## config.mk

```make
export PLATFORM = asap7
export DESIGN_NAME = trigger_scheduler_flat
export DESIGN_NICKNAME = d
export VERILOG_FILES = /design/src/rtl/trigger_scheduler_pkg.sv /design/src/rtl/trigger_scheduler_if.sv /design/src/rtl/trigger_scheduler_fifo.sv /design/src/rtl/trigger_scheduler.sv /design/src/flat_wrapper.sv
export SDC_FILE = /design/constraint.sdc
export NUM_CORES = 1
export LEC_CHECK = 0
export ABC_CLOCK_PERIOD_IN_PS = 612
export BUFFER_PORTS_ARGS = -buffer_cell BUFx3_ASAP7_75t_R
export CORE_MARGIN = 2.5
export CORE_UTILIZATION = 25
export CORNER = BC
export DETAILED_ROUTE_END_ITERATION = 10
export SKIP_LAST_GASP = 1
export SLEW_MARGIN = 20
export SYNTH_ARGS = -nofsm -noshare
export SYNTH_HDL_FRONTEND = slang
export SYNTH_SLANG_ARGS = --single-unit
```

## constraint.sdc

```tcl
# times in ps, capacitances in fF
create_clock -name clk -period 612 [get_ports clk]
set_input_delay 122.4 -clock clk [delete_from_list [all_inputs] [get_ports clk]]
set_output_delay 122.4 -clock clk [all_outputs]
set_load 0.5 [all_outputs]
```

## src/rtl/trigger_scheduler_pkg.sv

```systemverilog
// Shared types for the trigger scheduler: fill-type encoding, FSM states, defaults.
// Latency: n/a (types and constants only).
// Backpressure: n/a.
package trigger_scheduler_pkg;

  // 2-bit fill type carried with every trigger
  typedef logic [1:0] fill_t;

  localparam fill_t FILL_TYPE_0 = 2'd0;
  localparam fill_t FILL_TYPE_1 = 2'd1;
  localparam fill_t FILL_TYPE_2 = 2'd2;
  localparam fill_t FILL_TYPE_3 = 2'd3;

  typedef enum logic [1:0] {
    ST_IDLE      = 2'd0,
    ST_ISSUE     = 2'd1,
    ST_WAIT_DONE = 2'd2,
    ST_HOLDOFF   = 2'd3
  } state_t;

  localparam int DEFAULT_CNT_W = 16;

endpackage

```

## src/rtl/trigger_scheduler_if.sv

```systemverilog
// Trigger bus: raw trigger pulses in, issued triggers out to the trigger manager.
// Latency: n/a (wiring only).
// Backpressure: none on ext_trig (overflow is dropped); tm_done closes each issued fill.
// Ports: ext_trig/ext_fill_type (trigger source), tm_trigger/tm_fill_type/tm_done
// (trigger manager). master = scheduler side, slave = source/manager side.
interface trigger_scheduler_if;
  logic                        ext_trig;
  trigger_scheduler_pkg::fill_t ext_fill_type;
  logic                        tm_trigger;
  trigger_scheduler_pkg::fill_t tm_fill_type;
  logic                        tm_done;

  modport master (
    input  ext_trig, ext_fill_type, tm_done,
    output tm_trigger, tm_fill_type
  );

  modport slave (
    output ext_trig, ext_fill_type, tm_done,
    input  tm_trigger, tm_fill_type
  );
endinterface

```

## src/rtl/trigger_scheduler_fifo.sv

```systemverilog
// trig_fill_fifo: DEPTH-entry synchronous FIFO of fill types with registered occupancy.
// Latency: push visible in count/head the cycle after; head is read combinationally.
// Backpressure: push while full and pop while empty are ignored; caller checks count.
// Ports: clk, reset_n, push/push_dat, pop, head_dat, count.
module trig_fill_fifo
  import trigger_scheduler_pkg::*;
#(
  parameter int DEPTH = 4
) (
  input  logic                     clk,
  input  logic                     reset_n,
  input  logic                     push,
  input  fill_t                    push_dat,
  input  logic                     pop,
  output fill_t                    head_dat,
  output logic [$clog2(DEPTH):0]   count
);
  localparam int AW = $clog2(DEPTH);

  fill_t          mem_q [DEPTH];
  fill_t          mem_d [DEPTH];
  logic [AW-1:0]  wr_ptr_q, wr_ptr_d;
  logic [AW-1:0]  rd_ptr_q, rd_ptr_d;
  logic [AW:0]    count_q, count_d;
  logic           push_ok, pop_ok;

  always_comb begin
    push_ok  = push && (count_q != (AW+1)'(DEPTH));
    pop_ok   = pop && (count_q != '0);
    mem_d    = mem_q;
    wr_ptr_d = wr_ptr_q;
    rd_ptr_d = rd_ptr_q;
    if (push_ok) begin
      mem_d[wr_ptr_q] = push_dat;
      wr_ptr_d        = wr_ptr_q + AW'(1);
    end
    if (pop_ok) begin
      rd_ptr_d = rd_ptr_q + AW'(1);
    end
    // DEPTH is a power of two, so pointers wrap naturally
    count_d = count_q + (AW+1)'(push_ok) - (AW+1)'(pop_ok);
  end

  always_ff @(posedge clk or negedge reset_n) begin
    if (!reset_n) begin
      mem_q    <= '{default: '0};
      wr_ptr_q <= '0;
      rd_ptr_q <= '0;
      count_q  <= '0;
    end else begin
      mem_q    <= mem_d;
      wr_ptr_q <= wr_ptr_d;
      rd_ptr_q <= rd_ptr_d;
      count_q  <= count_d;
    end
  end

  assign head_dat = mem_q[rd_ptr_q];
  assign count    = count_q;

endmodule

```

## src/rtl/trigger_scheduler.sv

```systemverilog
// Trigger scheduler: queues tagged trigger pulses and issues them one at a time to the
// trigger manager, waiting for tm_done and a programmable holdoff between issues.
// Latency: ext_trig in cycle N (idle, empty, enabled) -> tm_trigger in cycle N+2.
// Backpressure: none upstream; triggers arriving with the queue full are dropped and counted.
// Ports: clk, reset_n, enable, holdoff_cycles, clear_stats, bus (trigger_scheduler_if.master),
// busy, pending_count, drop_count, timeout_err.
// Optional: define TRIG_TIMEOUT_EN to add a WAIT_DONE watchdog of TIMEOUT_CYC cycles.
module trigger_scheduler
  import trigger_scheduler_pkg::*;
#(
  parameter int DEPTH       = 4,
  parameter int CNT_W       = DEFAULT_CNT_W,
  parameter int TIMEOUT_CYC = 1000000
) (
  input  logic                       clk,
  input  logic                       reset_n,
  input  logic                       enable,
  input  logic [15:0]                holdoff_cycles,
  input  logic                       clear_stats,
  trigger_scheduler_if.master        bus,
  output logic                       busy,
  output logic [$clog2(DEPTH):0]     pending_count,
  output logic [CNT_W-1:0]           drop_count,
  output logic                       timeout_err
);
  localparam int AW = $clog2(DEPTH);

  if (DEPTH < 2 || DEPTH > 16 || (DEPTH & (DEPTH - 1)) != 0 || TIMEOUT_CYC < 1) begin : g_bad_param
    $error("trigger_scheduler: bad DEPTH or TIMEOUT_CYC");
  end

  state_t            state_q, state_d;
  fill_t             fill_q, fill_d;
  logic [15:0]       hold_q, hold_d;
  logic              busy_q, busy_d;
  logic [CNT_W-1:0]  drop_q, drop_d;

  logic              push_req, fifo_full, fifo_push, fifo_pop, drop;
  fill_t             head;
  logic [AW:0]       count;
  logic              wd_expire;

  trig_fill_fifo #(.DEPTH(DEPTH)) u_fifo (
    .clk      (clk),
    .reset_n  (reset_n),
    .push     (fifo_push),
    .push_dat (bus.ext_fill_type),
    .pop      (fifo_pop),
    .head_dat (head),
    .count    (count)
  );

  // Full is taken from the registered count, so a same-cycle pop never rescues a push.
  assign push_req  = bus.ext_trig && enable;
  assign fifo_full = (count == (AW+1)'(DEPTH));
  assign fifo_push = push_req && !fifo_full;
  assign drop      = push_req && fifo_full;

  always_comb begin
    state_d  = state_q;
    fill_d   = fill_q;
    hold_d   = hold_q;
    fifo_pop = 1'b0;
    unique case (state_q)
      ST_IDLE: begin
        if (enable && (count != '0)) begin
          state_d = ST_ISSUE;
          // Head is stable until the ISSUE pop, so capture it now to have
          // tm_fill_type valid alongside the tm_trigger pulse.
          fill_d  = head;
        end
      end
      ST_ISSUE: begin
        fifo_pop = 1'b1;
        state_d  = ST_WAIT_DONE;
      end
      ST_WAIT_DONE: begin
        if (bus.tm_done || wd_expire) begin
          if (holdoff_cycles == 16'd0) begin
            state_d = ST_IDLE;
          end else begin
            state_d = ST_HOLDOFF;
            hold_d  = holdoff_cycles;
          end
        end
      end
      ST_HOLDOFF: begin
        if (hold_q <= 16'd1) begin
          state_d = ST_IDLE;
        end else begin
          hold_d = hold_q - 16'd1;
        end
      end
      default: state_d = ST_IDLE;
    endcase
    busy_d = (state_d != ST_IDLE);

    if (clear_stats) begin
      drop_d = '0;
    end else if (drop && (drop_q != '1)) begin
      drop_d = drop_q + CNT_W'(1);
    end else begin
      drop_d = drop_q;
    end
  end

  always_ff @(posedge clk or negedge reset_n) begin
    if (!reset_n) begin
      state_q <= ST_IDLE;
      fill_q  <= '0;
      hold_q  <= '0;
      busy_q  <= 1'b0;
      drop_q  <= '0;
    end else begin
      state_q <= state_d;
      fill_q  <= fill_d;
      hold_q  <= hold_d;
      busy_q  <= busy_d;
      drop_q  <= drop_d;
    end
  end

`ifdef TRIG_TIMEOUT_EN
  localparam int WD_W = $clog2(TIMEOUT_CYC + 1);

  logic [WD_W-1:0] wd_q, wd_d;
  logic            to_err_q, to_err_d;

  // wd_q holds (cycles already spent in WAIT_DONE); expiry fires in the
  // TIMEOUT_CYC-th cycle unless tm_done arrives in that same cycle.
  assign wd_expire = (state_q == ST_WAIT_DONE) && !bus.tm_done &&
                     (wd_q == WD_W'(TIMEOUT_CYC - 1));

  always_comb begin
    wd_d = '0;
    if ((state_q == ST_WAIT_DONE) && (state_d == ST_WAIT_DONE)) begin
      wd_d = wd_q + WD_W'(1);
    end
    if (clear_stats) begin
      to_err_d = 1'b0;
    end else begin
      to_err_d = to_err_q || wd_expire;
    end
  end

  always_ff @(posedge clk or negedge reset_n) begin
    if (!reset_n) begin
      wd_q     <= '0;
      to_err_q <= 1'b0;
    end else begin
      wd_q     <= wd_d;
      to_err_q <= to_err_d;
    end
  end

  assign timeout_err = to_err_q;
`else
  assign wd_expire   = 1'b0;
  assign timeout_err = 1'b0;
`endif

  assign bus.tm_trigger   = (state_q == ST_ISSUE);
  assign bus.tm_fill_type = fill_q;
  assign busy             = busy_q;
  assign pending_count    = count;
  assign drop_count       = drop_q;

endmodule

```

## src/flat_wrapper.sv

```systemverilog
// flat-port wrapper written by rule: the top's interface ports become plain ports
module trigger_scheduler_flat import trigger_scheduler_pkg::*;
#(
  parameter int DEPTH       = 4,
  parameter int CNT_W       = DEFAULT_CNT_W,
  parameter int TIMEOUT_CYC = 1000000
)
  (clk, reset_n, enable, holdoff_cycles, clear_stats, busy, pending_count, drop_count, timeout_err, bus_ext_trig, bus_ext_fill_type, bus_tm_done, bus_tm_trigger, bus_tm_fill_type);
  trigger_scheduler_if bus_i ();
  input  logic clk;
  input  logic reset_n;
  input  logic enable;
  input  logic [15:0] holdoff_cycles;
  input  logic clear_stats;
  output logic busy;
  output logic [$clog2(DEPTH):0] pending_count;
  output logic [CNT_W-1:0] drop_count;
  output logic timeout_err;
  input wire logic [$bits(bus_i.ext_trig)-1:0] bus_ext_trig;
  input wire logic [$bits(bus_i.ext_fill_type)-1:0] bus_ext_fill_type;
  input wire logic [$bits(bus_i.tm_done)-1:0] bus_tm_done;
  output wire logic [$bits(bus_i.tm_trigger)-1:0] bus_tm_trigger;
  output wire logic [$bits(bus_i.tm_fill_type)-1:0] bus_tm_fill_type;
  assign bus_i.ext_trig = bus_ext_trig;
  assign bus_i.ext_fill_type = bus_ext_fill_type;
  assign bus_i.tm_done = bus_tm_done;
  assign bus_tm_trigger = bus_i.tm_trigger;
  assign bus_tm_fill_type = bus_i.tm_fill_type;
  trigger_scheduler #(.DEPTH(DEPTH), .CNT_W(CNT_W), .TIMEOUT_CYC(TIMEOUT_CYC)) u_core (.clk(clk), .reset_n(reset_n), .enable(enable), .holdoff_cycles(holdoff_cycles), .clear_stats(clear_stats), .bus(bus_i), .busy(busy), .pending_count(pending_count), .drop_count(drop_count), .timeout_err(timeout_err));
endmodule
```

## asap7_excerpts/config.mk

```make
# Some lines of asap7/config.mk
# The design's config.mk overrides what is set with ?=.
export DONT_USE_CELLS          = *x1p*_ASAP7* *xp*_ASAP7*
export DONT_USE_CELLS          += SDF* ICG*
export PLACE_DENSITY ?= 0.60
export MIN_ROUTING_LAYER       ?= M2
export MIN_CLK_ROUTING_LAYER   ?= M4
export MAX_ROUTING_LAYER       ?= M7
```

## asap7_excerpts/tech.lef

```lef
# Some lines of asap7/lef/asap7_tech_1x_201209.lef
LAYER M1
  TYPE ROUTING ;
  DIRECTION VERTICAL ;
  PITCH 0.036 ;
  WIDTH 0.018 ;
END M1
LAYER M2
  TYPE ROUTING ;
  DIRECTION HORIZONTAL ;
  WIDTH 0.018 ;
  PITCH 0.045 0.036 ;
END M2
LAYER M3
  TYPE ROUTING ;
  DIRECTION VERTICAL ;
  PITCH 0.036 ;
  WIDTH 0.018 ;
END M3
LAYER M4
  TYPE ROUTING ;
  DIRECTION HORIZONTAL ;
  PITCH 0.048 ;
  WIDTH 0.024 ;
END M4
LAYER M5
  TYPE ROUTING ;
  DIRECTION VERTICAL ;
  PITCH 0.048 ;
  WIDTH 0.024 ;
END M5
LAYER M6
  TYPE ROUTING ;
  DIRECTION HORIZONTAL ;
  PITCH 0.064 ;
  WIDTH 0.032 ;
END M6
LAYER M7
  TYPE ROUTING ;
  DIRECTION VERTICAL ;
  PITCH 0.064 ;
  WIDTH 0.032 ;
  TYPE ROUTING ;
  DIRECTION VERTICAL ;
END M7
# Some lines of asap7/lef/asap7sc7p5t_28_R_1x_220121a.lef
SITE asap7sc7p5t
  CLASS CORE ;
  SIZE 0.054 BY 0.270 ;
END asap7sc7p5t
```

## asap7_excerpts/setRC.tcl

```tcl
# Some lines of asap7/setRC.tcl
# Resistance in kohm and capacitance in fF, per um of wire. Final timing uses extracted values instead.
set_layer_rc -layer M2 -resistance 4.62311E-02 -capacitance 1.84542E-01
set_layer_rc -layer M3 -resistance 3.63251E-02 -capacitance 1.53955E-01
set_layer_rc -layer M4 -resistance 2.03083E-02 -capacitance 1.89434E-01
set_layer_rc -layer M5 -resistance 1.93005E-02 -capacitance 1.71593E-01
set_layer_rc -layer M6 -resistance 1.18619E-02 -capacitance 1.76146E-01
set_layer_rc -layer M7 -resistance 1.25311E-02 -capacitance 1.47030E-01
set_wire_rc -signal -resistance 3.23151E-02 -capacitance 1.73323E-01
set_wire_rc -clock -resistance 5.13971E-02 -capacitance 1.44549E-01
```

## asap7_excerpts/cells.lib

```liberty
/* An excerpt, not the whole library; the values are those that the flow read. Cells: for some kinds
   of gate, the type with the most instances after synthesis (run 1). It also covers part of the
   worst setup path after layout (run 1). Some of that path's arcs have their delay table, with only
   the index points near the path's slews and loads. All files have the units and conditions of the
   first. Other cells, attributes and tables are omitted. */
/* asap7/lib/NLDM/asap7sc7p5t_AO_RVT_FF_nldm_211120.lib.gz */
library (asap7sc7p5t_AO_RVT_FF_nldm_211120) {
  delay_model : table_lookup;
  capacitive_load_unit (1,ff);
  leakage_power_unit : "1pW";
  time_unit : "1ps";
  voltage_unit : "1V";
  input_threshold_pct_fall : 50;
  input_threshold_pct_rise : 50;
  nom_temperature : 0;
  nom_voltage : 0.77;
  output_threshold_pct_fall : 50;
  output_threshold_pct_rise : 50;
  slew_lower_threshold_pct_fall : 10;
  slew_lower_threshold_pct_rise : 10;
  slew_upper_threshold_pct_fall : 90;
  slew_upper_threshold_pct_rise : 90;
  operating_conditions (PVT_0P77V_0C) {
    process : 1;
    temperature : 0;
    voltage : 0.77;
  }
  cell (AO21x1_ASAP7_75t_R) {
    area : 0.08748;
    leakage_power () {
      value : 82.0151;
    }
    pin (Y) {
      direction : output;
      function : "(A1 * A2) + (B)";
    }
    pin (A1) {
      direction : input;
      capacitance : 0.620008;
    }
    pin (A2) {
      direction : input;
      capacitance : 0.634173;
    }
    pin (B) {
      direction : input;
      capacitance : 0.634463;
    }
  }
}
/* asap7/lib/NLDM/asap7sc7p5t_INVBUF_RVT_FF_nldm_220122.lib.gz */
library (asap7sc7p5t_INVBUF_RVT_FF_nldm_211120) {
  lu_table_template (delay_template_7x7_x1) {
    variable_1 : input_net_transition;
    variable_2 : total_output_net_capacitance;
  }
  cell (BUFx3_ASAP7_75t_R) {
    area : 0.08748;
    pin (Y) {
      direction : output;
      function : "A";
      timing () {
        related_pin : "A";
        timing_sense : positive_unate;
        timing_type : combinational;
        cell_rise (delay_template_7x7_x1) {
          index_1 ("5, 10");
          index_2 ("1.44, 2.88");
          values ( \
            "11.5991, 13.2707", \
            "13.1278, 14.7776" \
          );
        }
      }
    }
    pin (A) {
      direction : input;
      capacitance : 0.693513;
    }
  }
  cell (INVx1_ASAP7_75t_R) {
    area : 0.04374;
    leakage_power () {
      value : 32.6162;
    }
    pin (Y) {
      direction : output;
      function : "!A";
      timing () {
        related_pin : "A";
        timing_sense : negative_unate;
        timing_type : combinational;
        cell_rise (delay_template_7x7_x1) {
          index_1 ("20, 40, 80");
          index_2 ("1.44, 2.88, 5.76");
          values ( \
            "11.5546, 16.0743, 23.6779", \
            "15.3862, 21.4407, 30.6086", \
            "20.7902, 28.861, 41.2033" \
          );
        }
      }
    }
    pin (A) {
      direction : input;
      capacitance : 0.683716;
    }
  }
}
/* asap7/lib/NLDM/asap7sc7p5t_SIMPLE_RVT_FF_nldm_211120.lib.gz */
library (asap7sc7p5t_SIMPLE_RVT_FF_nldm_250407) {
  lu_table_template (delay_template_7x7) {
    variable_1 : input_net_transition;
    variable_2 : total_output_net_capacitance;
  }
  cell (AND2x2_ASAP7_75t_R) {
    area : 0.08748;
    pin (Y) {
      direction : output;
      function : "(A * B)";
      timing () {
        related_pin : "B";
        timing_sense : positive_unate;
        timing_type : combinational;
        cell_rise (delay_template_7x7) {
          index_1 ("20, 40, 80");
          index_2 ("1.44, 2.88");
          values ( \
            "18.674, 21.1732", \
            "22.2, 24.7497", \
            "26.787, 29.3834" \
          );
        }
      }
    }
    pin (A) {
      direction : input;
      capacitance : 0.565527;
    }
    pin (B) {
      direction : input;
      capacitance : 0.577011;
    }
  }
  cell (OR3x1_ASAP7_75t_R) {
    area : 0.08748;
    cell_leakage_power : 72.8067;
    leakage_power () {
      value : 72.8067;
    }
    pin (Y) {
      direction : output;
      function : "(A) + (B) + (C)";
    }
    pin (A) {
      direction : input;
      capacitance : 0.653695;
    }
    pin (B) {
      direction : input;
      capacitance : 0.613187;
    }
    pin (C) {
      direction : input;
      capacitance : 0.646268;
    }
  }
}
/* asap7/lib/NLDM/asap7sc7p5t_SEQ_RVT_FF_nldm_220123.lib */
library (asap7sc7p5t_SEQ_RVT_FF_nldm_220123) {
  lu_table_template (delay_template_7x7) {
    variable_1 : input_net_transition;
    variable_2 : total_output_net_capacitance;
  }
  cell (DFFASRHQNx1_ASAP7_75t_R) {
    area : 0.37908;
    leakage_power () {
      value : 190.671;
    }
    pin (QN) {
      direction : output;
      function : "IQN";
      timing () {
        related_pin : "CLK";
        timing_sense : non_unate;
        timing_type : rising_edge;
        cell_fall (delay_template_7x7) {
          index_1 ("20, 40, 80");
          index_2 ("5.76, 11.52, 23.04");
          values ( \
            "60.73, 76.2625, 103.966", \
            "64.8754, 80.4174, 108.155", \
            "70.3828, 85.9414, 113.695" \
          );
        }
      }
    }
    pin (CLK) {
      direction : input;
      capacitance : 0.503152;
    }
    pin (D) {
      direction : input;
      capacitance : 0.623429;
    }
    pin (RESETN) {
      direction : input;
      capacitance : 0.802909;
    }
    pin (SETN) {
      direction : input;
      capacitance : 1.16446;
    }
    ff (IQN,IQNN) {
      clear : "!SETN";
      clocked_on : "CLK";
      next_state : "!D";
      preset : "!RESETN";
    }
  }
}
```

# ---- Word-level counts from Yosys, hierarchy flattened
# Cells that the tools add are included.
dict set report op_classes {
  mux 18
  addsub 6
  n_reduce_logical 17
  div_mod_pow 0
  mul 0
  magnitude_cmp 4
  eq_ne 9
  bitwise 2
  n_shift 0
}
# operator count
set op_table {}
lappend op_table {{$mux 16} 5}
lappend op_table {{$pmux 16 s2} 1}
lappend op_table {{$add 16x1->16 const B} 1}
lappend op_table {{$le 16x1->1 const B} 1}
lappend op_table {{$logic_not 16->1} 1}
lappend op_table {{$ne 16x16->1 const B} 1}
lappend op_table {{$sub 16x1->16 const B} 1}
lappend op_table {{$mux 2} 7}
lappend op_table {{$bwmux 8} 1}
lappend op_table {{$logic_and 1x1->1} 8}
lappend op_table {{$pmux 2 s4} 1}
lappend op_table {{$ge 3x3->1 const B} 2}
lappend op_table {{$ne 2x2->1 const B} 3}
lappend op_table {{$not 2->3} 2}
lappend op_table {{$reduce_bool 2->1} 3}
lappend op_table {{$add 2x1->2 const B} 2}
lappend op_table {{$bmux 2 s2} 1}
lappend op_table {{$demux 2 s2} 1}
lappend op_table {{$eq 2x2->1 const B} 2}
lappend op_table {{$reduce_and 4->1} 1}
lappend op_table {{$add 3x1->3} 1}
lappend op_table {{$eq 3x3->1 const B} 1}
lappend op_table {{$lt 3x1->1 const B} 1}
lappend op_table {{$ne 3x3->1 const B} 1}
lappend op_table {{7 further kinds} 7}
dict set report totals {
  inputBits 24
  ramBits 0
  elab_cells 68
  latch_bits 0
  romBits 0
  mem_count 0
  out_inout_bits 24
  register_bits 52
}

# ---- Depth between registers and ports, before layout
# Gate-level depths: netlist (run 1).
dict set report depth {
  word_depth 6
  mapped_depth 7
  depth_no_buf 5
}

# ---- Cells and area by module
# Synthesis (run 1) repeated with hierarchy kept, for this count alone.
dict set report unflattened {
  cells_unflattened 322
  hier_area_um2 46.612
}
# module area_per_inst_um2 n_inst seq_area_each_um2 cells_each
set modules_own_cells {}
lappend modules_own_cells {trigger_scheduler 33.986 1 14.026 237}
lappend modules_own_cells {trig_fill_fifo 12.626 1 5.686 85}

# ---- Worst setup path before layout (run 1)
# OpenSTA, ideal clock, no wires.
dict set report synth_timing {
  path_type {input to register}
  startpoint {input port holdoff_cycles[2]}
  endpoint {register u_core.hold_q[6]}
  setup_ps 15.7
  path_slack_ps 326.4
  t_required_ps 596.3
  n_path_buf 1
  path_stages 6
  arrival_ps 270.0
  cell_sequence {OR4x1 OR5x1 OA21x2 BUFx2 OA211x2 OAI22x1}
}
dict set report synth_via {
  elab_chain_cells 3
}
# item line
set synth_lines {}
lappend synth_lines {{start: declaration} flat_wrapper.sv:13} ;# input logic [15:0] holdoff_cycles;
lappend synth_lines {{$logic_not 16->1} trigger_scheduler.sv:79} ;# if (holdoff_cycles == 16'd0) begin
lappend synth_lines {{$ne 2x2->1 (no line)} -}
lappend synth_lines {{$reduce_and 4->1 (no line)} -}
lappend synth_lines {{end signal: assignment} trigger_scheduler.sv:117} ;# hold_q <= hold_d;
lappend synth_lines {{end: declaration} trigger_scheduler.sv:34} ;# logic [15:0] hold_q, hold_d;
# Every way passes these cells.
# A chain may end at the register's enable or synchronous reset.

# ---- Worst setup path in the final report (run 1)
dict set report layout_timing {
  startpoint {register u_core.state_q[0]}
  endpoint {output port bus_tm_trigger}
}
dict set report layout_via {
  elab_chain_cells 1
}
# item line
set layout_lines {}
lappend layout_lines {{start: declaration} trigger_scheduler.sv:32} ;# state_t state_q, state_d;
lappend layout_lines {{start signal: assignment} trigger_scheduler.sv:115} ;# state_q <= state_d;
lappend layout_lines {{$eq 2x1->1} trigger_scheduler.sv:162} ;# assign bus.tm_trigger = (state_q == ST_ISSUE);
lappend layout_lines {{end: declaration} flat_wrapper.sv:22} ;# output wire logic [$bits(bus_i.tm_trigger)-1:0] bus_tm_trigger;
# Every way passes these cells.

# ---- The excerpt's cells in the synthesized netlist (run 1)
# cell count area_um2
set synth_cell_usage {}
lappend synth_cell_usage {DFFASRHQNx1 52 19.712}
lappend synth_cell_usage {INVx1 49 2.143}
lappend synth_cell_usage {AO21x1 23 2.012}
lappend synth_cell_usage {OR3x1 20 1.750}
lappend synth_cell_usage {AND2x2 13 1.137}
lappend synth_cell_usage {{types not in the excerpt (30)} 172 18.823}
lappend synth_cell_usage {{all cells} 329 45.577}

# ---- Slew, load and delay along the final worst setup path (run 1)
# Loads are pin plus wire capacitance. Wire resistance can move a delay away from a plain table lookup.
dict set report layout_launch {
  path_type {register to output}
  launch_clk_at_ps 44.4
}
# cell pins edge_in_out input_wire_delay_ps input_transition_ps output_load_fF arc_delay_ps out_arrival_ps
set layout_arcs {}
lappend layout_arcs {DFFASRHQNx1 {CLK -> QN} {rise -> fall} 0.0 22.9 6.08 61.8 106.2}
lappend layout_arcs {INVx1 {A -> Y} {fall -> rise} 0.4 43.4 3.63 24.5 131.1}
lappend layout_arcs {AND2x2 {B -> Y} {rise -> rise} 0.2 31.9 0.82 19.7 150.9}
lappend layout_arcs {BUFx3 {A -> Y} {rise -> rise} 0.1 7.2 0.84 11.6 162.6}
dict set report layout_capture {
  arrival_ps 162.7
  t_required_ps 489.6
  path_slack_ps 326.9
}

==> results of run 1 <==
## critical path: cells and delay by family (launching register included)
kind | cells | cell delay, ps
simple gates | 1 | 20
buf+inv | 2 | 36
flops | 1 | 62
## power by group
| part | switching (mW) | internal (mW) | leakage (nW) |
|---|---|---|---|
| clock | 0.0449 | 0.0336 | 0.772 |
| combinational | 0.144 | 0.148 | 19.1 |
| sequential | 0.0580 | 0.178 | 5.84 |
| total | 0.247 | 0.360 | 25.7 |
## cells by family after synthesis
group           after synthesis
compound gates              104
xor+xnor                      7
other cells                   2
simple gates                100
flops                        52
buf+inv                      64
## how the worst min path moves through the flow
| stage | slack [ps] | to | start | depth (start not counted) |
|---|---|---|---|---|
| floorplan | 37 | u_core.hold_q[14] | u_core.hold_q[14] | 1 |
| detailed placement | 39 | u_core.hold_q[14] | u_core.hold_q[14] | 1 |
| finish | 40 | u_core.bus.tm_fill_type[0] | u_core.bus.tm_fill_type[0] | 1 |
| global placement | 40 | u_core.hold_q[14] | u_core.hold_q[14] | 1 |
| global route | 41 | u_core.hold_q[14] | u_core.hold_q[14] | 1 |
| CTS | 40 | u_core.hold_q[14] | u_core.hold_q[14] | 1 |
## sequential cells by signal (all words and copies together) (netlist names)
signal	flops
u_core.drop_count	16
u_core.hold_q	16
u_core.u_fifo.mem_q	8
u_core.u_fifo.count	3
u_core.bus.tm_fill_type	2
u_core.state_q	2
u_core.u_fifo.rd_ptr_q	2
u_core.u_fifo.wr_ptr_q	2
u_core.busy	1
## final cells by class
| cell class | count | share of cell area |
|---|---|---|
| Sequential cell | 52 | 0.3619 |
| Clock inverter | 2 | 0.003747 |
| Tie cell | 53 | 0.04256 |
| Timing Repair Buffer | 46 | 0.07388 |
| Multi-Input combinational cell | 211 | 0.4125 |
| Tap cell | 98 | 0.05246 |
| Clock buffer | 6 | 0.01365 |
| Inverter | 49 | 0.03935 |
## synthesized netlist by cell type
| library cell | n | share of area |
|---|---|---|
| BUFx2 | 14 | 0.022 |
| XNOR2x2 | 5 | 0.018 |
| AO32x1 | 8 | 0.020 |
| NAND3x1 | 1 | 0.0035 |
| AND4x1 | 7 | 0.016 |
| OR2x2 | 5 | 0.0096 |
| AOI21x1 | 13 | 0.033 |
| AO21x1 | 23 | 0.044 |
| AND5x1 | 2 | 0.0051 |
| OR5x2 | 1 | 0.0029 |
| AOI22x1 | 6 | 0.019 |
| BUFx6f | 1 | 0.0032 |
| OAI22x1 | 5 | 0.016 |
| NAND2x1 | 10 | 0.019 |
| AOI211x1 | 1 | 0.0038 |
| OA211x2 | 19 | 0.049 |
| TIELOx1 | 1 | 0.00096 |
| AND2x2 | 13 | 0.025 |
| DFFASRHQNx1 | 52 | 0.43 |
| AND3x1 | 16 | 0.031 |
| NOR2x1 | 13 | 0.025 |
| INVx1 | 49 | 0.047 |
| OR3x4 | 1 | 0.0029 |
| OR3x1 | 20 | 0.038 |
| OA22x2 | 1 | 0.0032 |
| TIEHIx1 | 1 | 0.00096 |
| OR4x2 | 1 | 0.0026 |
| OA31x2 | 1 | 0.0048 |
| OAI21x1 | 14 | 0.036 |
| OR4x1 | 8 | 0.018 |
| XOR2x2 | 2 | 0.0070 |
| AO31x2 | 2 | 0.010 |
| OA21x2 | 10 | 0.022 |
| AO22x1 | 1 | 0.0029 |
| OR5x1 | 2 | 0.0051 |
## layer usage
metal / wire length [um] / vias to the layer above / part of all wire
M4: 104 / 33 / 0.099
M1: - / 1286 / -
M3: 484 / 190 / 0.46
M2: 431 / 1911 / 0.41
M6: 0 / 0 / 0
M7: 0 / - / 0
M5: 34 / 2 / 0.032
## metrics by stage
stage                     setup WS (ps)  hold WS, ps
after floorplan                   326.4        36.95
after global placement            294.7        39.51
after detailed placement          292.6        39.17
after CTS                         326.6        39.71
after global routing              321.7        40.85
final                             326.9        39.81
==> flow_metrics.py, run 1 <==
metrics = {
    "status": {
        "outcome": "finished, final reports clean",
    },
    "synth": {
        "synth_compound_area_frac": 0.2649,
        "synth-seq-area-share": 0.4325,
        "netlist_area_um2": 45.58,
        "synth_warnings": 1,
        "ys_ff_latch": 52,
        "synth_comb_area_leader": "compound AO/OA/AOI/OAI gates",
        "synth_xor_area_frac": 0.02463,
        "ys_types": 35,
        "syn_inst": 329,
        "synth-simple-area-share": 0.2035,
        "syn_area_per_cell_um2": 0.1385,
        "synthAdderAreaFrac": 0,
    },
    "floorplanning": {
        "io_pins": 48,
        "start_util": 0.2562,
        "die_x_um": 18.50,
        "die_area_um2": 342.3,
        "rows": 49,
        "die_y_um": 18.50,
        "core_area_um2": 177.9,
    },
    "power": {
        "p_leak_nw": 25.72,
        "cellPowerDensity_nw_per_um2": 11140,
        "peakVddDrop_uv": 2915,
        "power_uw": 607.0,
    },
    "flow_run": {
        "cap_violations": 0,
    },
    "clock_network": {
        "insertion_delay_ps": 47,
        "path_clk_slew_ps": 23,
        "postCtsHoldBufs": 0,
        "htree_levels": 2,
        "cts_setup_buffers": 0,
        "cts_tree": "built",
        "cts.repair.resized": 0,
        "cts_root_buf": "BUFx4",
        "clk_path_buf_depth": 2,
        "clock_sinks": 52,
        "cts_inserted_buffers": 5,
    },
    "worst_setup_path": {
        "max_stage_delay_ps": 62,
        "worstSetupPathType": "register to primary output",
        "arrival_ps": 163,
        "critPathCaptureType": "primary output",
        "crit_chain": "INVx1 -> AND2x2 -> BUFx3",
        "start_kind": "register",
        "r2r_start": "u_core.hold_q[8]",
        "crit_path_start": "u_core.state_q[0]",
        "regToRegSetupSlack_ps": 352,
        "reg2reg_depth": 5,
        "crit_end": "bus_tm_trigger",
        "worstPathRequired_ps": 490,
        "r2r_end": "u_core.hold_q[8]",
        "critPathSlowestCell": "DFFASRHQNx1",
        "critical_path_peak_fanout": 7,
    },
    "finish": {
        "nFillCells": 813,
        "syn_to_final_growth_pct": 19.51,
        "area.sequential_um2": 19.71,
        "stdcell_count": 517,
        "most-common-layout-cells": "DFFASRHQNx1, TIEHIx1, INVx1",
        "drive_gt1_frac": 0.2745,
        "diodes": 0,
        "fin_nets": 442,
        "finish.utilization": 0.3062,
        "design_area_um2": 54.47,
        "multi_input_area_um2": 22.47,
    },
    "sta": {
        "hold_violations": 0,
        "post-route-min-period_ps": 285.1,
        "period_share": 0.4658,
        "slew_headroom": 0.5480,
        "max_freq_mhz": 3508,
        "finalSetupViolCount": 0,
        "skew_ps": 4.799,
        "tns_ps": 0,
        "rsz0062_at_grt": "no",
        "worst_pin_slew_ps": 144.7,
        "final_max_slew_viol_count": 0,
    },
    "hold_path": {
        "worstHoldPathType": "register to register",
    },
    "routing": {
        "first_iter_violations": 70,
        "vias_per_cell": 6.619,
        "routedWlPerCell_um": 2.041,
        "vias": 3422,
        "ant_nets": 0,
        "finalWirelength_um": 1055,
        "dr.pass1.iters": 3,
        "remaining_drc_errors": 0,
    },
    "grt": {
        "grt_overflow": 0,
        "grt_pass1_wl_um": 1653,
        "use_m4": 0.01698,
        "use_m2": 0.08567,
        "grt_pass1_vias": 3134,
        "use_m3": 0.06823,
        "grt_max_degree": 53,
        "top_usage_layer": "M2",
        "grt_use_total": 0.03691,
    },
    "place": {
        "dpl.cell_count": 509,
        "place_area_um2": 53.52,
        "dp_hpwl_um": 808.2,
        "gp_congestion": 0.5646,
        "port_buffers": 46,
    },
}
No activity file was read; power rests on OpenSTA's default activity.
==> inputs of run 2 (changes only) <==
--- a/config.mk
+++ b/config.mk
@@ -5,7 +5,8 @@
 export SDC_FILE = /design/constraint.sdc
 export NUM_CORES = 1
 export LEC_CHECK = 0
-export ABC_CLOCK_PERIOD_IN_PS = 612
+export ABC_AREA = 1
+export ABC_CLOCK_PERIOD_IN_PS = 285
 export BUFFER_PORTS_ARGS = -buffer_cell BUFx3_ASAP7_75t_R
 export CORE_MARGIN = 2.5
 export CORE_UTILIZATION = 25
==> constraint.sdc (replaced) <==
# times in ps, capacitances in fF
create_clock -name clk -period 285 [get_ports clk]
set_input_delay 57 -clock clk [delete_from_list [all_inputs] [get_ports clk]]
set_output_delay 57 -clock clk [all_outputs]
set_load 0.5 [all_outputs]
==> flow_metrics.py, run 2 <==
metrics = {
    "status": {
        "outcome": "finished, final reports clean",
    },
    "synth": {
        "synth-simple-area-share": 0.2767,
        "ys_async_sr_fraction": 1.000,
        "syn_area_per_cell_um2": 0.1297,
        "synth_comb_area_leader": "simple AND/OR/NAND/NOR gates",
        "synth_xor_area_frac": 0.04406,
        "ys.flop_type": "DFFASRHQNx1",
        "synth_area_leaders": "DFFASRHQNx1, NOR2x1, OAI21x1",
        "netlist_top_cells_count": "INVx1, NOR2x1, DFFASRHQNx1",
        "netlist_area_um2": 50.96,
        "synth-seq-area-share": 0.3868,
        "yosys.area.top_type": "DFFASRHQNx1",
        "synth_warnings": 1,
        "synth.top_cell.area_share": 0.3868,
        "syn_inst": 393,
        "ys_ff_latch": 52,
        "synthAdderAreaFrac": 0,
        "synth_compound_area_frac": 0.2137,
        "yosysMostFrequentCell": "INVx1",
        "ys_types": 27,
    },
    "clock_network": {
        "insertion_delay_ps": 46,
        "cts_tree": "built",
        "cts_inserted_buffers": 5,
        "clk_path_buf_depth": 2,
        "cts_setup_buffers": 0,
        "postCtsHoldBufs": 0,
        "clock_sinks": 52,
        "path_clk_slew_ps": 23,
        "cts_root_buf": "BUFx4",
        "htree_levels": 2,
        "cts.repair.resized": 0,
    },
    "worst_setup_path": {
        "start_kind": "register",
        "critPathSlowestCell": "DFFASRHQNx1",
        "critPathCaptureType": "register",
        "crit_chain": "NOR2x2 -> NAND2x2 -> NOR3x2 -> NAND2x2 -> NOR2x2 -> AOI21x1 -> BUFx3 -> AOI21x1 -> NOR2x1",
        "critical_path_peak_fanout": 8,
        "worstPathRequired_ps": 317,
        "max_stage_delay_ps": 56,
        "arrival_ps": 258,
        "worstSetupPathType": "register to register",
    },
    "routing": {
        "ant_nets": 0,
        "remaining_drc_errors": 0,
        "dr.pass1.iters": 4,
        "finalWirelength_um": 1012,
        "vias": 3438,
        "first_iter_violations": 45,
        "routedWlPerCell_um": 1.695,
        "vias_per_cell": 5.759,
    },
    "sta": {
        "slew_headroom": 0.5522,
        "skew_ps": 4.053,
        "rsz0062_at_grt": "no",
        "max_freq_mhz": 4437,
        "final.setup.worst_slack_ps": 59.60,
        "post-route-min-period_ps": 225.4,
        "worst_pin_slew_ps": 143.3,
        "hold_violations": 0,
        "finalSetupViolCount": 0,
        "fin_worst_hold_slack_ps": 16.12,
        "period_share": 0.7909,
        "tns_ps": 0,
        "final_max_slew_viol_count": 0,
    },
    "grt": {
        "grt_max_degree": 53,
        "grt_pass1_vias": 3216,
        "grt_overflow": 0,
        "grt_use_total": 0.03370,
        "grt_pass1_wl_um": 1600,
    },
    "finish": {
        "drive_gt1_frac": 0.2252,
        "fin_nets": 516,
        "nFillCells": 937,
        "syn_to_final_growth_pct": 19.28,
        "diodes": 0,
        "area.sequential_um2": 19.71,
        "multi_input_area_um2": 27.24,
        "layout_commonest_cell": "INVx1",
        "most-common-layout-cells": "INVx1, NOR2x1, DFFASRHQNx1, TIEHIx1, BUFx3",
    },
    "power": {
        "swShare": 0.3597,
        "combPwrFrac": 0.296,
        "cellPowerDensity_nw_per_um2": 10270,
        "p_sw_uw": 224.5,
        "p_leak_nw": 32.62,
        "power.share.sequential": 0.466,
        "peakVddDrop_uv": 3320,
        "p_clk_frac": 0.238,
        "internal_power_uw": 399.5,
    },
    "hold_path": {
        "worstHoldPathType": "input port to register",
    },
    "flow_run": {
        "cap_violations": 0,
    },
    "floorplanning": {
        "rows": 52,
        "die_y_um": 19.28,
        "start_util": 0.2556,
        "core_area_um2": 199.4,
        "die_area_um2": 371.6,
        "io_pins": 48,
        "die_x_um": 19.28,
    },
    "place": {
        "dp_hpwl_um": 797.6,
        "dpl_worst_slack_ps": 64.56,
        "port_buffers": 46,
        "gp_congestion": 0.5368,
    },
}
## run 2: cell families (layout without fill, tap and decap cells)
family	count (synthesis)	after routing
buffers and inverters	79	128
and+or+nand+nor	146	146
xor gates and xnor gates	14	14
AOI/OAI and AO/OA	100	100
other	2	53
DFF	52	52
## run 2: area by class of cell
| type | count | share of cell area |
|---|---|---|
| multi-input cells | 260 | 0.4481 |
| well taps | 104 | 0.04989 |
| tie cells | 53 | 0.03814 |
| inverters | 68 | 0.05013 |
| clock buffers | 5 | 0.008395 |
| flip-flops and latches | 52 | 0.3243 |
| repair buffers | 52 | 0.07676 |
| clock inverters | 3 | 0.004318 |
## run 2: per-stage QoR
| stage | cell area (um2) | instances | utilization | power (mW) |
|---|---|---|---|---|
| 3_3_place_gp | 60.01 | 589 | 0.3010 | 0.4794 |
| 2_1_floorplan | 53.19 | 444 | - | 0.4368 |
| 5_1_grt | 60.78 | 597 | 0.3048 | 0.6501 |
| 3_5_place_dp | 60.01 | 589 | 0.3010 | 0.4813 |
| 4_1_cts | 60.78 | 597 | 0.3048 | 0.6306 |
| 6_report | 60.78 | 597 | 0.3048 | 0.6241 |
## run 2: worst paths after layout
path	start	endpoint	slack (ps)	cells after the start
worst max register to register	u_core.drop_count[0]	u_core.drop_count[1]	60	9
worst max-delay path	u_core.drop_count[0]	u_core.drop_count[1]	60	9
worst min register to register	u_core.drop_count[15]	u_core.drop_count[15]	40	1
max in group asynchronous	reset_n	u_core.u_fifo.mem_q[2]	226	1
worst min-delay path	clear_stats	u_core.drop_count[15]	16	2
min in group asynchronous	reset_n	u_core.hold_q[5]	23	1
## run 2: per-layer routing
| layer | up-vias | global-route usage | routed length, um |
|---|---|---|---|
| M7 | - | 0 | 0 |
| M6 | 0 | 0 | 0 |
| M5 | 0 | 0.01106 | 32 |
| M4 | 29 | 0.01880 | 106 |
| M3 | 148 | 0.06200 | 463 |
| M2 | 1885 | 0.07370 | 409 |
| M1 | 1376 | - | - |
## run 2: power groups by stage
stage / sequential (mW) / combinational (mW) / clock, mW
global route: 0.293 / 0.194 / 0.162
detailed placement: 0.297 / 0.184 / 0
floorplan: 0.293 / 0.144 / 0
finish: 0.291 / 0.185 / 0.148
global placement: 0.297 / 0.183 / 0
CTS: 0.291 / 0.185 / 0.155
## run 2: worst max-delay path, delay by kind of cell (launching register included)
family	cells	cell delay (ps)
AO/OA/AOI/OAI	2	23
buffers and inverters	1	23
flip-flops	1	56
AND/OR/NAND/NOR	6	104
==> inputs of run 3 (changes only) <==
--- a/config.mk
+++ b/config.mk
@@ -6,7 +6,7 @@
 export NUM_CORES = 1
 export LEC_CHECK = 0
 export ABC_AREA = 1
-export ABC_CLOCK_PERIOD_IN_PS = 285
+export ABC_CLOCK_PERIOD_IN_PS = 210
 export BUFFER_PORTS_ARGS = -buffer_cell BUFx3_ASAP7_75t_R
 export CORE_MARGIN = 2.5
 export CORE_UTILIZATION = 25
==> constraint.sdc (replaced) <==
# times in ps, capacitances in fF
create_clock -name clk -period 210 [get_ports clk]
set_input_delay 42 -clock clk [delete_from_list [all_inputs] [get_ports clk]]
set_output_delay 42 -clock clk [all_outputs]
set_load 0.5 [all_outputs]
==> flow_metrics.py, run 3 (synthesis gave the netlist of run 2 again) <==
metrics = {
    "status": {
        "outcome": "finished, final reports clean",
    },
    "worst_setup_path": {
        "start_kind": "register",
        "arrival_ps": 159,
        "critPathCaptureType": "primary output",
        "worstSetupPathType": "register to primary output",
        "worstPathRequired_ps": 168,
        "critical_path_peak_fanout": 5,
    },
    "routing": {
        "m4WireLength_um": 106,
        "finalWirelength_um": 1056,
        "wl_m2_um": 430,
        "vias": 3545,
        "remaining_drc_errors": 0,
        "vias_per_cell": 5.736,
        "wl_m3_um": 487,
        "first_iter_violations": 60,
        "dr.pass1.iters": 2,
        "ant_nets": 0,
        "routedWlPerCell_um": 1.709,
    },
    "sta": {
        "slew_headroom": 0.5674,
        "worst_pin_slew_ps": 138.4,
        "final_max_slew_viol_count": 0,
        "hold_violations": 0,
        "period_share": 0.9566,
        "final.setup.worst_slack_ps": 9.119,
        "finalSetupViolCount": 0,
        "max_freq_mhz": 4978,
        "rsz0062_at_grt": "no",
        "post-route-min-period_ps": 200.9,
        "tns_ps": 0,
        "fin_worst_hold_slack_ps": 6.502,
        "skew_ps": 3.836,
    },
    "clock_network": {
        "cts_inserted_buffers": 5,
        "clock_sinks": 52,
        "insertion_delay_ps": 47,
        "path_clk_slew_ps": 24,
        "cts_tree": "built",
        "clk_path_buf_depth": 2,
        "cts_root_buf": "BUFx4",
        "htree_levels": 2,
        "cts.repair.resized": 0,
    },
    "grt": {
        "grt_overflow": 0,
        "top_usage_layer": "M2",
        "grt_use_total": 0.03575,
        "use_m3": 0.06659,
        "grt_pass1_wl_um": 1695,
        "grt_max_degree": 53,
        "use_m2": 0.07878,
        "grt_pass1_vias": 3373,
        "use_m4": 0.01859,
    },
    "power": {
        "power_uw": 887.9,
        "p_leak_nw": 35.49,
        "peakVddDrop_uv": 4295,
        "cellPowerDensity_nw_per_um2": 14100,
    },
    "finish": {
        "layout_commonest_cell": "BUFx3",
        "design_area_um2": 62.99,
        "fin_nets": 537,
        "stdcell_count": 618,
        "syn_to_final_growth_pct": 23.61,
        "nFillCells": 963,
        "drive_gt1_frac": 0.2568,
        "most-common-layout-cells": "BUFx3, INVx1, NOR2x1",
        "finish.utilization": 0.3159,
        "diodes": 0,
    },
    "floorplanning": {
        "rows": 52,
        "die_area_um2": 371.6,
        "start_util": 0.2556,
        "io_pins": 48,
        "die_y_um": 19.28,
        "core_area_um2": 199.4,
        "die_x_um": 19.28,
    },
    "place": {
        "dpl.cell_count": 608,
        "place_area_um2": 61.67,
        "dpl_worst_slack_ps": 12.87,
        "dp_hpwl_um": 837.4,
        "port_buffers": 46,
        "gp_congestion": 0.5149,
    },
    "hold_path": {
        "worstHoldPathType": "input port to register",
    },
    "flow_run": {
        "cap_violations": 0,
    },
}
[run 3: cell types whose count changed in the layout (fill, tap and decap cells not counted)]
cell | previous run | this run
BUFx12 | 0 | 1
BUFx2 | 0 | 1
BUFx3 | 50 | 70
CKINVDCx5p33 | 0 | 1
INVx3 | 1 | 0
INVx5 | 1 | 0
[run 3: final timing paths]
path / from / endpoint / slack (ps) / cells after the start
max: u_core.state_q[1] / bus_tm_trigger / 9 / 3
min: holdoff_cycles[14] / u_core.hold_q[14] / 7 / 3
max reg2reg: u_core.drop_count[0] / u_core.drop_count[14] / 11 / 8
min reg2reg: u_core.bus.tm_fill_type[0] / u_core.bus.tm_fill_type[0] / 41 / 1
max in group asynchronous: reset_n / u_core.u_fifo.mem_q[7] / 168 / 1
min in group asynchronous: reset_n / u_core.hold_q[5] / 7 / 1
[run 3: area by class of cell]
cell class / instances / area (um2) / area share
Tie cell: 53 / 2.318 / 0.03681
Timing Repair Buffer: 73 / 6.488 / 0.1030
Multi-Input combinational cell: 260 / 27.24 / 0.4324
Inverter: 68 / 3.047 / 0.04838
Tap cell: 104 / 3.033 / 0.04815
Clock inverter: 2 / 0.4082 / 0.006481
Sequential cell: 52 / 19.71 / 0.3130
Clock buffer: 6 / 0.7436 / 0.01181
[run 3: worst max-delay path, stage by stage (launching register included)]
cell	delay (ps)
DFFASRHQNx1	57
NAND2x1	24
INVx1	14
BUFx3	16
[run 3: per-layer routing]
layer / vias to the layer above / part of all wire
M6: 0 / 0
M2: 1964 / 0.41
M3: 131 / 0.46
M5: 2 / 0.030
M7: - / 0
M4: 30 / 0.10
M1: 1418 / -
[run 3: report_power, final]
group / leakage, nW / switching (mW) / internal, mW / total (mW)
clock network: 0.768 / 0.140 / 0.0978 / 0.238
logic: 28.9 / 0.127 / 0.129 / 0.255
registers: 5.82 / 0.0463 / 0.349 / 0.395
[run 3: repair_timing]
action                                  4_1_cts  5_1_grt
hold endpoints to repair                      1        0
setup buffers                                 0        1
hold buffers                                  1        0
endpoints found under the setup margin        0        1
